--- config.mk ---
export PLATFORM = ihp-sg13g2
export DESIGN_NAME = mac_scheduler
export DESIGN_NICKNAME = d
export VERILOG_FILES = /design/src/rtl/mac_sched_pkg.sv /design/src/rtl/nibble_mul.sv /design/src/rtl/mac_scheduler.sv
export SDC_FILE = /design/constraint.sdc
export NUM_CORES = 1
export LEC_CHECK = 0
export BUFFER_PORTS_ARGS = -buffer_cell sg13g2_buf_4
export CAP_MARGIN = 20
export CORE_MARGIN = 20
export CORE_UTILIZATION = 45
export DETAILED_ROUTE_END_ITERATION = 12
export HOLD_SLACK_MARGIN = 0.15
export PLACE_DENSITY = 0.61
export SYNTH_ARGS = -nofsm -noshare
export SYNTH_HDL_FRONTEND = slang
export SYNTH_HIERARCHICAL = 1
export SYNTH_SLANG_ARGS = --single-unit
export TNS_END_PERCENT = 20
--- constraint.sdc ---
create_clock -name clk -period 1.8 [get_ports clk]
set_clock_uncertainty 0.05 [all_clocks]
set_input_delay 0.09 -clock clk [delete_from_list [all_inputs] [get_ports clk]]
set_output_delay 0.09 -clock clk [all_outputs]
set_load 0.005 [all_outputs]
--- src/rtl/mac_sched_pkg.sv ---
// rtl/mac_sched_pkg.sv - shared state encoding and parameter defaults for mac_scheduler
package mac_sched_pkg;

    localparam int N_TERMS_DEF = 8;
    localparam int ACC_W_DEF   = 11;

    typedef enum logic [1:0] {
        ST_IDLE  = 2'd0,
        ST_ACCUM = 2'd1,
        ST_DRAIN = 2'd2,
        ST_DONE  = 2'd3
    } state_t;

    // Counter must hold the value N after the final accept, hence n+1.
    function automatic int cnt_width(input int n);
        return (n < 1) ? 1 : $clog2(n + 1);
    endfunction

endpackage

--- src/rtl/nibble_mul.sv ---
// rtl/nibble_mul.sv - combinational 4x4 unsigned multiplier
module nibble_mul (
    input  logic [3:0] i_a,
    input  logic [3:0] i_b,
    output logic [7:0] o_prod
);

    assign o_prod = {4'b0000, i_a} * {4'b0000, i_b};

endmodule

--- src/rtl/mac_scheduler.sv ---
// rtl/mac_scheduler.sv - time-shared dot product of N_TERMS nibble pairs over one multiplier
module mac_scheduler
    import mac_sched_pkg::*;
#(
    parameter int N_TERMS = N_TERMS_DEF,
    parameter int ACC_W   = ACC_W_DEF
) (
    input  logic             clk,
    input  logic             rst_n,
    input  logic             in_valid,
    output logic             in_ready,
    input  logic [7:0]       in_data,
    input  logic             abort,
    output logic             out_valid,
    input  logic             out_ready,
    output logic [ACC_W-1:0] out_data,
    output logic             busy
);

    localparam int                CNT_W    = cnt_width(N_TERMS);
    localparam logic [CNT_W-1:0]  LAST_IDX = CNT_W'(N_TERMS - 1);

    state_t             r_state;
    state_t             w_next;
    logic [CNT_W-1:0]   r_cnt;
    logic [7:0]         r_prod;
    logic               r_prod_vld;
    logic [ACC_W-1:0]   r_acc;

    logic               w_accept;
    logic               w_last;
    logic               w_clear;
    logic [7:0]         w_prod;

    nibble_mul u_mul (
        .i_a    (in_data[3:0]),
        .i_b    (in_data[7:4]),
        .o_prod (w_prod)
    );

    assign in_ready = (r_state == ST_IDLE) || (r_state == ST_ACCUM);
    assign w_accept = in_valid & in_ready;
    // The counter is zero in IDLE, so a single-term build takes the DRAIN branch on its first accept.
    assign w_last   = (r_cnt == LAST_IDX);
    assign out_data = out_valid ? r_acc : '0;

    always_ff @(posedge clk or negedge rst_n) begin
        if (!rst_n) begin
            r_state <= ST_IDLE;
        end else begin
            r_state <= w_next;
        end
    end

    always_comb begin
        w_next    = r_state;
        out_valid = 1'b0;
        busy      = 1'b1;
        w_clear   = 1'b0;
        case (r_state)
            ST_IDLE: begin
                busy = 1'b0;
                if (w_accept) begin
                    w_next = w_last ? ST_DRAIN : ST_ACCUM;
                end
            end
            ST_ACCUM: begin
                if (w_accept && w_last) begin
                    w_next = ST_DRAIN;
                end
            end
            ST_DRAIN: begin
                w_next = ST_DONE;
            end
            ST_DONE: begin
                out_valid = 1'b1;
                if (out_ready) begin
                    w_next  = ST_IDLE;
                    w_clear = 1'b1;
                end
            end
            default: begin
                w_next = ST_IDLE;
            end
        endcase
        // Abort wins over any accept or result handshake in the same cycle.
        if (abort) begin
            w_next  = ST_IDLE;
            w_clear = 1'b1;
        end
    end

    always_ff @(posedge clk or negedge rst_n) begin
        if (!rst_n) begin
            r_cnt      <= '0;
            r_prod     <= '0;
            r_prod_vld <= 1'b0;
            r_acc      <= '0;
        end else if (w_clear) begin
            r_cnt      <= '0;
            r_prod     <= '0;
            r_prod_vld <= 1'b0;
            r_acc      <= '0;
        end else begin
            if (w_accept) begin
                r_prod     <= w_prod;
                r_prod_vld <= 1'b1;
                r_cnt      <= r_cnt + CNT_W'(1);
            end else begin
                r_prod_vld <= 1'b0;
            end
            if (r_prod_vld) begin
                r_acc <= r_acc + ACC_W'(r_prod);
            end
        end
    end

endmodule

==> impl_metrics.py, run 1 <==
metrics = {
    "floorplanning": {
        "initial_utilization": 0.466,
        "rows": 24,
        "die_w_um": 134,
        "n_tap_cell": 0,
        "fp.dieH_um": 134,
        "io_pins": 27,
        "core-area_um2": 8450,
        "die_area_um2": 17800,
    },
    "critical_path": {
        "path_buf_inv": 2,
        "critical-path-top-delay-family": "simple AND/OR/NAND/NOR gates",
        "arrival_ns": 1.59,
        "critPathMaxStageDelay_ns": 0.35,
        "path_cells": "dlygate4sd3_1 -> buf_4 -> nand2_1 -> and4_1 -> nor3_2 -> and3_1 -> nand2b_1 -> o21ai_1 -> and3_1 -> nand2_1 -> a21oi_1",
        "end_kind": "register",
        "start_kind": "input pin",
        "path_max_fanout": 7,
        "crit_type": "in -> reg",
        "crit_path_top_delay_cell": "dlygate4sd3_1",
        "required_ns": 1.82,
    },
    "detailed_routing": {
        "drt_iter0_markers": 102,
        "remaining_drc_errors": 0,
        "first_pass_iters": 4,
        "wl_per_cell_um": 19.6,
        "dr_total_vias": 2027,
        "vias_per_cell": 6.09,
        "antenna_left": 0,
        "wl_mm": 6.53,
    },
    "global_routing": {
        "grt-ovfl-total": 0,
        "grt_pass1_wl_mm": 11.1,
        "grt_pass1_vias": 1979,
        "grt_max_degree": 9,
        "grtUsageTotal": 0.0524,
        "antenna_found_initial": 0,
    },
    "min_path": {
        "hold_path_class": "in -> reg",
    },
    "logic_synthesis": {
        "ys_ff_latch": 26,
        "syn_area_per_cell_um2": 13.4,
        "syn_inst": 293,
        "ys.flop_type": "dfrbpq_1",
        "syn_nets": 306,
        "synth.distinct_cells": 33,
        "ys_seq_area_frac": 0.323,
        "ys_warn_count": 4,
        "syn_area_um2": 3940,
    },
    "placed_design": {
        "portBuffers": 26,
        "hpwl_mm": 5.40,
        "dpl-instance-area_um2": 4240,
        "gp_congestion": 0.485,
        "dp_cells": 322,
    },
    "cells_and_area": {
        "final_common_cell": "nand2_1",
        "syn_to_final_growth_pct": 11.4,
        "fillers": 513,
        "mostFrequentLayoutCells": "nand2_1 (32), buf_4 (31), nor2_1 (28)",
        "layout-drive-gt1-share": 0.114,
        "layout.nets": 346,
        "antenna_cells": 0,
        "final_cell_area_um2": 4390,
        "final_cells": 333,
    },
    "sta": {
        "fin_crit_sh": 0.873,
        "whs_ns": 0.156,
        "drv_fanout": 0,
        "rsz0062_at_grt": "no",
        "hold_viol_final": 0,
        "fin_setup_tns_ns": 0,
        "drv_slew": 0,
        "fmax_mhz": 637,
        "timing.slew.headroom": 0.906,
        "tightestPinTransition_ns": 0.236,
        "setup_viol": 0,
        "fin_crit_ns": 1.57,
    },
    "power_and_ir_drop": {
        "power.density_nw_per_um2": 288,
        "leakage_nw": 271,
        "ir_drop_uv": 1680,
        "p_total_mw": 1.26,
    },
    "cts": {
        "clockRootBuffer": "buf_4",
        "cts_tree": "done",
        "cts_buffers": 5,
        "clk_pin_slew_worst_paths_ns": 0.05,
        "clkLatencyLatePin_ns": 0.20,
        "htree_num_levels": 2,
        "cts_max_path_buffers": 2,
        "clock-sinks": 26,
    },
    "job": {
        "drv_cap": 0,
    },
    "outcome": {
        "status": "completed",
    },
}
[worst reg2reg max path, stage by stage (launching register included)]
cell and delay, ns:
dfrbpq_1 0.25, a21oi_2 0.09, o21ai_1 0.18, o21ai_1 0.18, a221oi_1 0.21, or3_1 0.12, nand3_1 0.09, mux2_1 0.15
[layout make-up]
class,count,area [µm²],area share
clock inverters,2,10.9,0.00248
clock buffers,5,72.6,0.0165
multi-input cells,236,2370,0.540
flip-flops and latches,26,1270,0.290
inverters,16,87.1,0.0198
repair buffers,48,575,0.131
[path summary, 6_finish.rpt]
path / startpoint / to / slack (ns) / depth (start not counted)
min in group asynchronous: rst_n / r_acc[9] / 0.41 / 2
max in group asynchronous: rst_n / r_acc[3] / 1.01 / 3
max: in_data[4] / r_prod[5] / 0.23 / 11
min: in_data[1] / r_prod[1] / 0.16 / 5
max reg2reg: r_acc[0] / r_acc[7] / 0.37 / 7
min reg2reg: r_prod[3] / r_prod[3] / 0.27 / 2
[logic make-up (layout without fill, tap and decap cells)]
kind of cell / count (synthesis) / after routing / synth area share
mux: 5 / 5 / 0.0230
xor+xnor: 26 / 26 / 0.0958
compound gates: 66 / 66 / 0.168
flops: 26 / 26 / 0.323
buf+inv: 31 / 71 / 0.0751
simple gates: 139 / 139 / 0.315
[stage by stage]
step                worst slack [ns]  utilization
floorplan                      0.532            -
global placement               0.289        0.502
detailed placement             0.240        0.502
CTS                            0.240        0.520
global route                   0.123        0.520
finish                         0.229        0.520
[synth_stat cells, drive strengths merged, types with 2 or more instances]
| cell type | instances | area [µm²] |
|---|---|---|
| nand2 | 35 | 265 |
| nor2 | 28 | 203 |
| a21oi | 26 | 241 |
| dfrbpq | 26 | 1270 |
| and2 | 23 | 210 |
| o21ai | 21 | 191 |
| xnor2 | 17 | 247 |
| inv | 16 | 87.1 |
| buf | 15 | 209 |
| nand3 | 12 | 109 |
| a22oi | 10 | 108 |
| xor2 | 9 | 131 |
| nor3 | 7 | 70.8 |
| and3 | 6 | 76.2 |
| nand4 | 6 | 65.3 |
| a21o | 5 | 63.5 |
| mux2 | 5 | 90.7 |
| nand2b | 5 | 45.4 |
| or2 | 5 | 45.4 |
| a221oi | 4 | 58.1 |
| nand3b | 4 | 50.8 |
| and4 | 2 | 29.0 |
| nor2b | 2 | 18.1 |
| or3 | 2 | 25.4 |
[routing by layer]
| metal | part of all wire | global-route usage | vias up | wire length, µm |
|---|---|---|---|---|
| Metal1 | - | - | 1102 | - |
| Metal2 | 0.58 | 0.146 | 882 | 3790 |
| Metal3 | 0.39 | 0.0735 | 39 | 2570 |
| Metal4 | 0.026 | 0 | 4 | 169 |
| Metal5 | 0.0012 | 0 | - | 8 |
[flip-flops by register name (all words and copies together), names as in the netlist]
register / cells
r_acc: 11
r_prod: 8
r_cnt: 4
r_state: 2
r_prod_vld: 1
[timing repair]
action,4_1_cts,5_1_grt
hold endpoints to repair,11,0
hold buffers,4,0
setup buffers,0,0
resized for setup,0,0
[power breakdown]
part	internal, mW	switching (mW)
clock	0.106	0.123
sequential	0.812	0.0200
combinational	0.0940	0.109
total	1.01	0.253
Power figures use the tool's default switching activity.
==> inputs of run 2 (changes only) <==
--- a/config.mk
+++ b/config.mk
@@ -5,13 +5,14 @@
 export SDC_FILE = /design/constraint.sdc
 export NUM_CORES = 1
 export LEC_CHECK = 0
+export ABC_AREA = 1
 export BUFFER_PORTS_ARGS = -buffer_cell sg13g2_buf_4
 export CAP_MARGIN = 20
 export CORE_MARGIN = 20
 export CORE_UTILIZATION = 45
 export DETAILED_ROUTE_END_ITERATION = 12
 export HOLD_SLACK_MARGIN = 0.15
-export PLACE_DENSITY = 0.61
+export PLACE_DENSITY = 0.62
 export SYNTH_ARGS = -nofsm -noshare
 export SYNTH_HDL_FRONTEND = slang
 export SYNTH_HIERARCHICAL = 1
==> impl_metrics.py, run 2 <==
metrics = {
    "outcome": {
        "status": "completed",
    },
    "cells_and_area": {
        "fillers": 462,
        "regMostFlops": "r_acc",
        "reg_top3": "r_acc (11), r_prod (8), r_cnt (4)",
        "mostFrequentLayoutCells": "nand2_1 (54), inv_1 (47), nor2_1 (31), buf_4 (31)",
        "syn_to_final_growth_pct": 17.8,
        "largest_reg_flops": 11,
        "final_cell_area_um2": 4000,
        "utilization": 0.557,
        "antenna_cells": 0,
        "final_cells": 323,
        "layout.nets": 336,
        "final_common_cell": "nand2_1",
        "layout-drive-gt1-share": 0.152,
    },
    "placed_design": {
        "portBuffers": 26,
        "dpl-instance-area_um2": 3800,
        "hpwl_mm": 4.55,
        "dp_slack_ns": 0.430,
        "dp_cells": 309,
        "gp_congestion": 0.511,
    },
    "power_and_ir_drop": {
        "p_int_mw": 1.12,
        "clockPowerShare": 0.161,
        "power.density_nw_per_um2": 364,
        "p_comb_frac": 0.222,
        "switchingPower_mw": 0.340,
        "p_sw_frac": 0.233,
        "leakage_nw": 210,
        "seqPwrFrac": 0.617,
        "ir_drop_uv": 3150,
        "p_total_mw": 1.46,
    },
    "logic_synthesis": {
        "synth_compound_area_frac": 0.115,
        "synth_comb_area_leader": "simple AND/OR/NAND/NOR gates",
        "synth_commonest_cells": "nand2_1 (54), inv_1 (45), nor2_1 (31)",
        "ys_warn_count": 4,
        "syn_inst": 279,
        "synth.largest_area_cell": "dfrbpq_1",
        "yosys.area_share.simple": 0.346,
        "syn_area_per_cell_um2": 12.2,
        "synth_xor_area_frac": 0.0812,
        "ys.flop_type": "dfrbpq_1",
        "syn_nets": 292,
        "synth_top_area_frac": 0.375,
        "synth.distinct_cells": 21,
        "ys_ff_latch": 26,
        "synthMuxAreaShare": 0,
        "syn_area_um2": 3390,
        "yosysMostFrequentCell": "nand2_1",
        "ys_seq_area_frac": 0.375,
        "synthTopCellsByArea": "dfrbpq_1 (38%), nand2_1 (12%), inv_1 (7.2%)",
    },
    "sta": {
        "fin_ws_ns": 0.293,
        "fin_crit_ns": 1.51,
        "hold_viol_final": 0,
        "rsz0062_at_grt": "no",
        "fin_setup_tns_ns": 0,
        "drv_fanout": 0,
        "setup_viol": 0,
        "fin_crit_sh": 0.837,
        "drv_slew": 0,
        "timing.slew.headroom": 0.871,
        "tightestPinTransition_ns": 0.323,
        "fmax_mhz": 664,
        "whs_ns": 0.177,
    },
    "critical_path": {
        "reg2reg_from": "r_prod[0]",
        "arrival_ns": 1.53,
        "cp-endpoint": "r_prod[6]",
        "required_ns": 1.82,
        "reg2regPathDepth": 12,
        "path_cells": "dlygate4sd3_1 -> buf_4 -> nand2_2 -> xnor2_1 -> xnor2_1 -> xor2_1 -> nand2b_1 -> inv_2 -> nor2_2 -> o21ai_1 -> nand2_2 -> xor2_1 -> nand2_1 -> o21ai_1",
        "start_kind": "input pin",
        "path_max_fanout": 4,
        "path_depth": 14,
        "end_kind": "register",
        "crit_path_top_delay_cell": "dlygate4sd3_1",
        "critical-path-top-delay-family": "XOR/XNOR gates",
        "reg2reg_to": "r_acc[10]",
        "path_buf_inv": 3,
        "critPathMaxStageDelay_ns": 0.35,
        "startpoint": "in_data[1]",
        "crit_type": "in -> reg",
        "r2r_slack_ns": 0.43,
    },
    "cts": {
        "clock-sinks": 26,
        "cts_tree": "done",
        "clkLatencyLatePin_ns": 0.19,
        "htree_num_levels": 2,
        "cts_setup_buffers": 0,
        "clk_pin_slew_worst_paths_ns": 0.05,
        "cts_buffers": 5,
        "clockRootBuffer": "buf_4",
        "cts_max_path_buffers": 2,
    },
    "detailed_routing": {
        "remaining_drc_errors": 0,
        "drt_iter0_markers": 53,
        "vias_per_cell": 5.17,
        "dr_total_vias": 1669,
        "metal3_length_mm": 2.40,
        "wl_metal4_um": 59,
        "wl_mm": 5.58,
        "wl_metal2_mm": 3.12,
        "wl_per_cell_um": 17.3,
        "top_layer": "Metal4",
        "first_pass_iters": 4,
        "antenna_left": 0,
    },
    "global_routing": {
        "grt-ovfl-total": 0,
        "grtUsageTotal": 0.0517,
        "grt_pass1_wl_mm": 9.77,
        "grt_max_degree": 9,
        "antenna_found_initial": 0,
        "grt_pass1_vias": 1796,
    },
    "floorplanning": {
        "initial_utilization": 0.472,
        "fp.dieH_um": 127,
        "core-area_um2": 7190,
        "io_pins": 27,
        "die_w_um": 127,
        "n_tap_cell": 0,
        "die_area_um2": 16100,
        "rows": 22,
    },
    "min_path": {
        "hold_path_class": "in -> reg",
    },
    "job": {
        "drv_cap": 0,
    },
}
[run 2: cell count changes after synthesis, sizes merged, moves of 7 or more]
cell	change
inv	+32
a22oi	-8
buf	-13
nor2b	+10
nand2	+31
xnor2	-7
and2	-21
a21oi	-12
[run 2: kinds of logic after synthesis]
| logic type | after synthesis |
|---|---|
| compound gates | 42 |
| simple gates | 142 |
| buf+inv | 50 |
| xor+xnor | 19 |
| flops | 26 |
[run 2: worst min path at each step]
stage               depth (start not counted)   endpoint        from
finish                                      7  r_prod[7]  in_data[7]
detailed placement                          1   r_acc[9]       rst_n
floorplan                                   0   r_acc[0]       rst_n
CTS                                         7  r_prod[7]  in_data[7]
global route                                5  r_prod[1]  in_data[0]
global placement                            2   r_cnt[3]    r_cnt[3]
[run 2: cell type report]
| cell class | count | area [µm²] | area share |
|---|---|---|---|
| Multi-Input combinational cell | 203 | 1840 | 0.460 |
| Sequential cell | 26 | 1270 | 0.319 |
| Timing Repair Buffer | 39 | 535 | 0.134 |
| Inverter | 48 | 267 | 0.0667 |
| Clock buffer | 5 | 72.6 | 0.0181 |
| Clock inverter | 2 | 10.9 | 0.00272 |
[run 2: layer usage]
| layer | vias to the layer above | track usage |
|---|---|---|
| Metal5 | - | 0 |
| Metal4 | 0 | 0 |
| Metal3 | 16 | 0.0812 |
| Metal2 | 675 | 0.132 |
| Metal1 | 978 | - |
[run 2: power groups by stage]
stage | clock network (mW) | registers, mW | logic, mW
floorplan | 0 | 0.904 | 0.213
global placement | 0 | 0.910 | 0.318
detailed placement | 0 | 0.911 | 0.318
CTS | 0.240 | 0.900 | 0.328
global route | 0.258 | 0.905 | 0.372
finish | 0.234 | 0.900 | 0.324
[run 2: timing repair]
| item | 4_1_cts | 5_1_grt |
|---|---|---|
| setup endpoints to repair | 0 | 0 |
| resized for setup | 0 | 0 |
| hold endpoints to repair | 9 | 0 |
| hold buffers | 7 | 0 |
[run 2: worst min-delay path, stage by stage]
cell     delay, ns
buf_4         0.07
nand2_1       0.04
inv_1         0.03
o21ai_1       0.04
nand2_1       0.05
nand2_1       0.04
o21ai_1       0.04
==> inputs of run 3 (changes only) <==
--- a/config.mk
+++ b/config.mk
@@ -12,7 +12,7 @@
 export CORE_UTILIZATION = 45
 export DETAILED_ROUTE_END_ITERATION = 12
 export HOLD_SLACK_MARGIN = 0.15
-export PLACE_DENSITY = 0.62
+export PLACE_DENSITY = 0.65
 export SYNTH_ARGS = -nofsm -noshare
 export SYNTH_HDL_FRONTEND = slang
 export SYNTH_HIERARCHICAL = 1
==> constraint.sdc (replaced) <==
create_clock -name clk -period 1.25 [get_ports clk]
set_clock_uncertainty 0.05 [all_clocks]
set_input_delay 0.0625 -clock clk [delete_from_list [all_inputs] [get_ports clk]]
set_output_delay 0.0625 -clock clk [all_outputs]
set_load 0.005 [all_outputs]
==> impl_metrics.py, run 3 (same netlist as run 2, synthesis figures left out) <==
metrics = {
    "sta": {
        "fin_setup_tns_ns": -0.0335,
        "fmax_mhz": 788,
        "fin_crit_ns": 1.27,
        "whs_ns": 0.195,
        "rsz0062_at_grt": "yes",
        "fin_crit_sh": 1.01,
        "drv_fanout": 0,
        "setup_viol": 3,
        "tightestPinTransition_ns": 0.271,
        "fin_ws_ns": -0.0187,
        "hold_viol_final": 0,
        "drv_slew": 0,
        "timing.slew.headroom": 0.892,
    },
    "min_path": {
        "min-delay-start": "in_data[1]",
        "hold_path_class": "in -> reg",
    },
    "floorplanning": {
        "fp.dieH_um": 127,
        "die_w_um": 127,
        "n_tap_cell": 0,
        "core-area_um2": 7190,
        "initial_utilization": 0.472,
        "die_area_um2": 16100,
        "io_pins": 27,
        "rows": 22,
    },
    "cts": {
        "clkLatencyLatePin_ns": 0.20,
        "clock-sinks": 26,
        "cts_max_path_buffers": 2,
        "cts_tree": "done",
        "cts_buffers": 5,
        "clk_pin_slew_worst_paths_ns": 0.05,
        "htree_num_levels": 2,
        "clockRootBuffer": "buf_4",
    },
    "critical_path": {
        "path_max_fanout": 4,
        "end_kind": "register",
        "crit_type": "reg -> reg",
        "arrival_ns": 1.30,
        "reg2reg_from": "r_acc[0]",
        "required_ns": 1.28,
        "startpoint": "r_acc[0]",
        "start_kind": "register",
    },
    "power_and_ir_drop": {
        "p_comb_frac": 0.236,
        "p_sw_frac": 0.235,
        "p_int_mw": 1.63,
        "power.density_nw_per_um2": 498,
        "leakage_nw": 195,
        "ir_drop_uv": 2770,
        "clockPowerShare": 0.156,
        "switchingPower_mw": 0.501,
        "seqPwrFrac": 0.608,
    },
    "outcome": {
        "violations": "negative setup slack",
        "status": "finished, violations left",
    },
    "global_routing": {
        "grtUsageTotal": 0.0533,
        "grt_max_degree": 9,
        "grt_pass1_wl_mm": 9.97,
        "antenna_found_initial": 0,
        "grt_pass1_vias": 1861,
        "grt-ovfl-total": 0,
    },
    "cells_and_area": {
        "final_common_cell": "nand2_1",
        "largest_reg_flops": 11,
        "syn_to_final_growth_pct": 26.2,
        "antenna_cells": 0,
        "layout.nets": 370,
        "regMostFlops": "r_acc",
        "mostFrequentLayoutCells": "nand2_1 (54), inv_1 (47), buf_1 (37)",
        "final_cells": 357,
        "layout-drive-gt1-share": 0.165,
        "reg_top3": "r_acc (11), r_prod (8), r_cnt (4)",
        "fillers": 453,
    },
    "detailed_routing": {
        "drt_iter0_markers": 52,
        "remaining_drc_errors": 0,
        "first_pass_iters": 4,
        "wl_per_cell_um": 16.8,
        "dr_total_vias": 1818,
        "wl_mm": 6.00,
        "antenna_left": 0,
        "vias_per_cell": 5.09,
    },
    "placed_design": {
        "dp_cells": 336,
        "gp_congestion": 0.507,
        "portBuffers": 26,
        "hpwl_mm": 4.73,
    },
    "job": {
        "drv_cap": 0,
    },
}
## run 3: changes by cell type in the layout (fill, tap and decap cells not counted), sizes merged
cell,delta
buf,+33
dlygate4sd3,+1
## run 3: power groups by stage
| stage | Sequential (mW) | Combinational, mW | Clock [mW] |
|---|---|---|---|
| 2_1_floorplan | 1.30 | 0.306 | 0 |
| 3_3_place_gp | 1.31 | 0.475 | 0 |
| 3_5_place_dp | 1.31 | 0.481 | 0 |
| 4_1_cts | 1.29 | 0.498 | 0.345 |
| 5_1_grt | 1.30 | 0.570 | 0.374 |
| 6_report | 1.30 | 0.503 | 0.334 |
## run 3: what timing repair did
| item | 4_1_cts | 5_1_grt |
|---|---|---|
| pin swaps | 1 | 3 |
| resized for setup | 1 | 9 |
| endpoints found under the setup margin | 1 | 12 |
| endpoints found under the hold margin | 10 | 0 |
| setup buffers | 2 | 4 |
| hold buffers | 8 | 0 |
## run 3: final timing paths
kind / endpoint / slack (ns) / cells after the start
min in group asynchronous: r_acc[10] / 0.37 / 2
hold / removal: r_prod[1] / 0.19 / 6
hold reg to reg: r_cnt[3] / 0.25 / 2
setup / recovery: r_acc[10] / -0.02 / 12
max in group asynchronous: r_state[0] / 0.48 / 3
setup reg to reg: r_acc[10] / -0.02 / 12
## run 3: layout make-up
cell class	count	area, µm²	area share
Multi-Input combinational cell	203	1860	0.434
Sequential cell	26	1280	0.299
Timing Repair Buffer	73	795	0.186
Inverter	48	267	0.0623
Clock buffer	5	72.6	0.0169
Clock inverter	2	10.9	0.00254
## run 3: layer usage
metal,wire length (µm),track usage,vias to the layer above
Metal1,-,-,1050
Metal2,3420,0.133,755
Metal3,2490,0.0861,13
Metal4,86,0,0
Metal5,0,0,-
## run 3: worst max-delay path, cell delays in order, from the launching register on
cell      delay, ns
dfrbpq_2       0.20
nand2_2        0.06
o21ai_1        0.14
nand2_2        0.07
nand3_1        0.05
nand3_1        0.10
nand3_1        0.07
nand3_1        0.10
nand2_2        0.07
nand3_1        0.09
nand2_1        0.05
nand2_1        0.05
nor2b_1        0.05
## run 3: stage by stage
stage               cell area, µm²  power, mW  setup WS [ns]  utilization
CTS                           4230       2.14        0.00408        0.588
global placement              4000       1.78        -0.0505        0.556
global route                  4280       2.24         -0.185        0.596
finish                        4280       2.13        -0.0187        0.596
detailed placement            4000       1.79        -0.0674        0.556
floorplan                     3390       1.61         0.0591            -
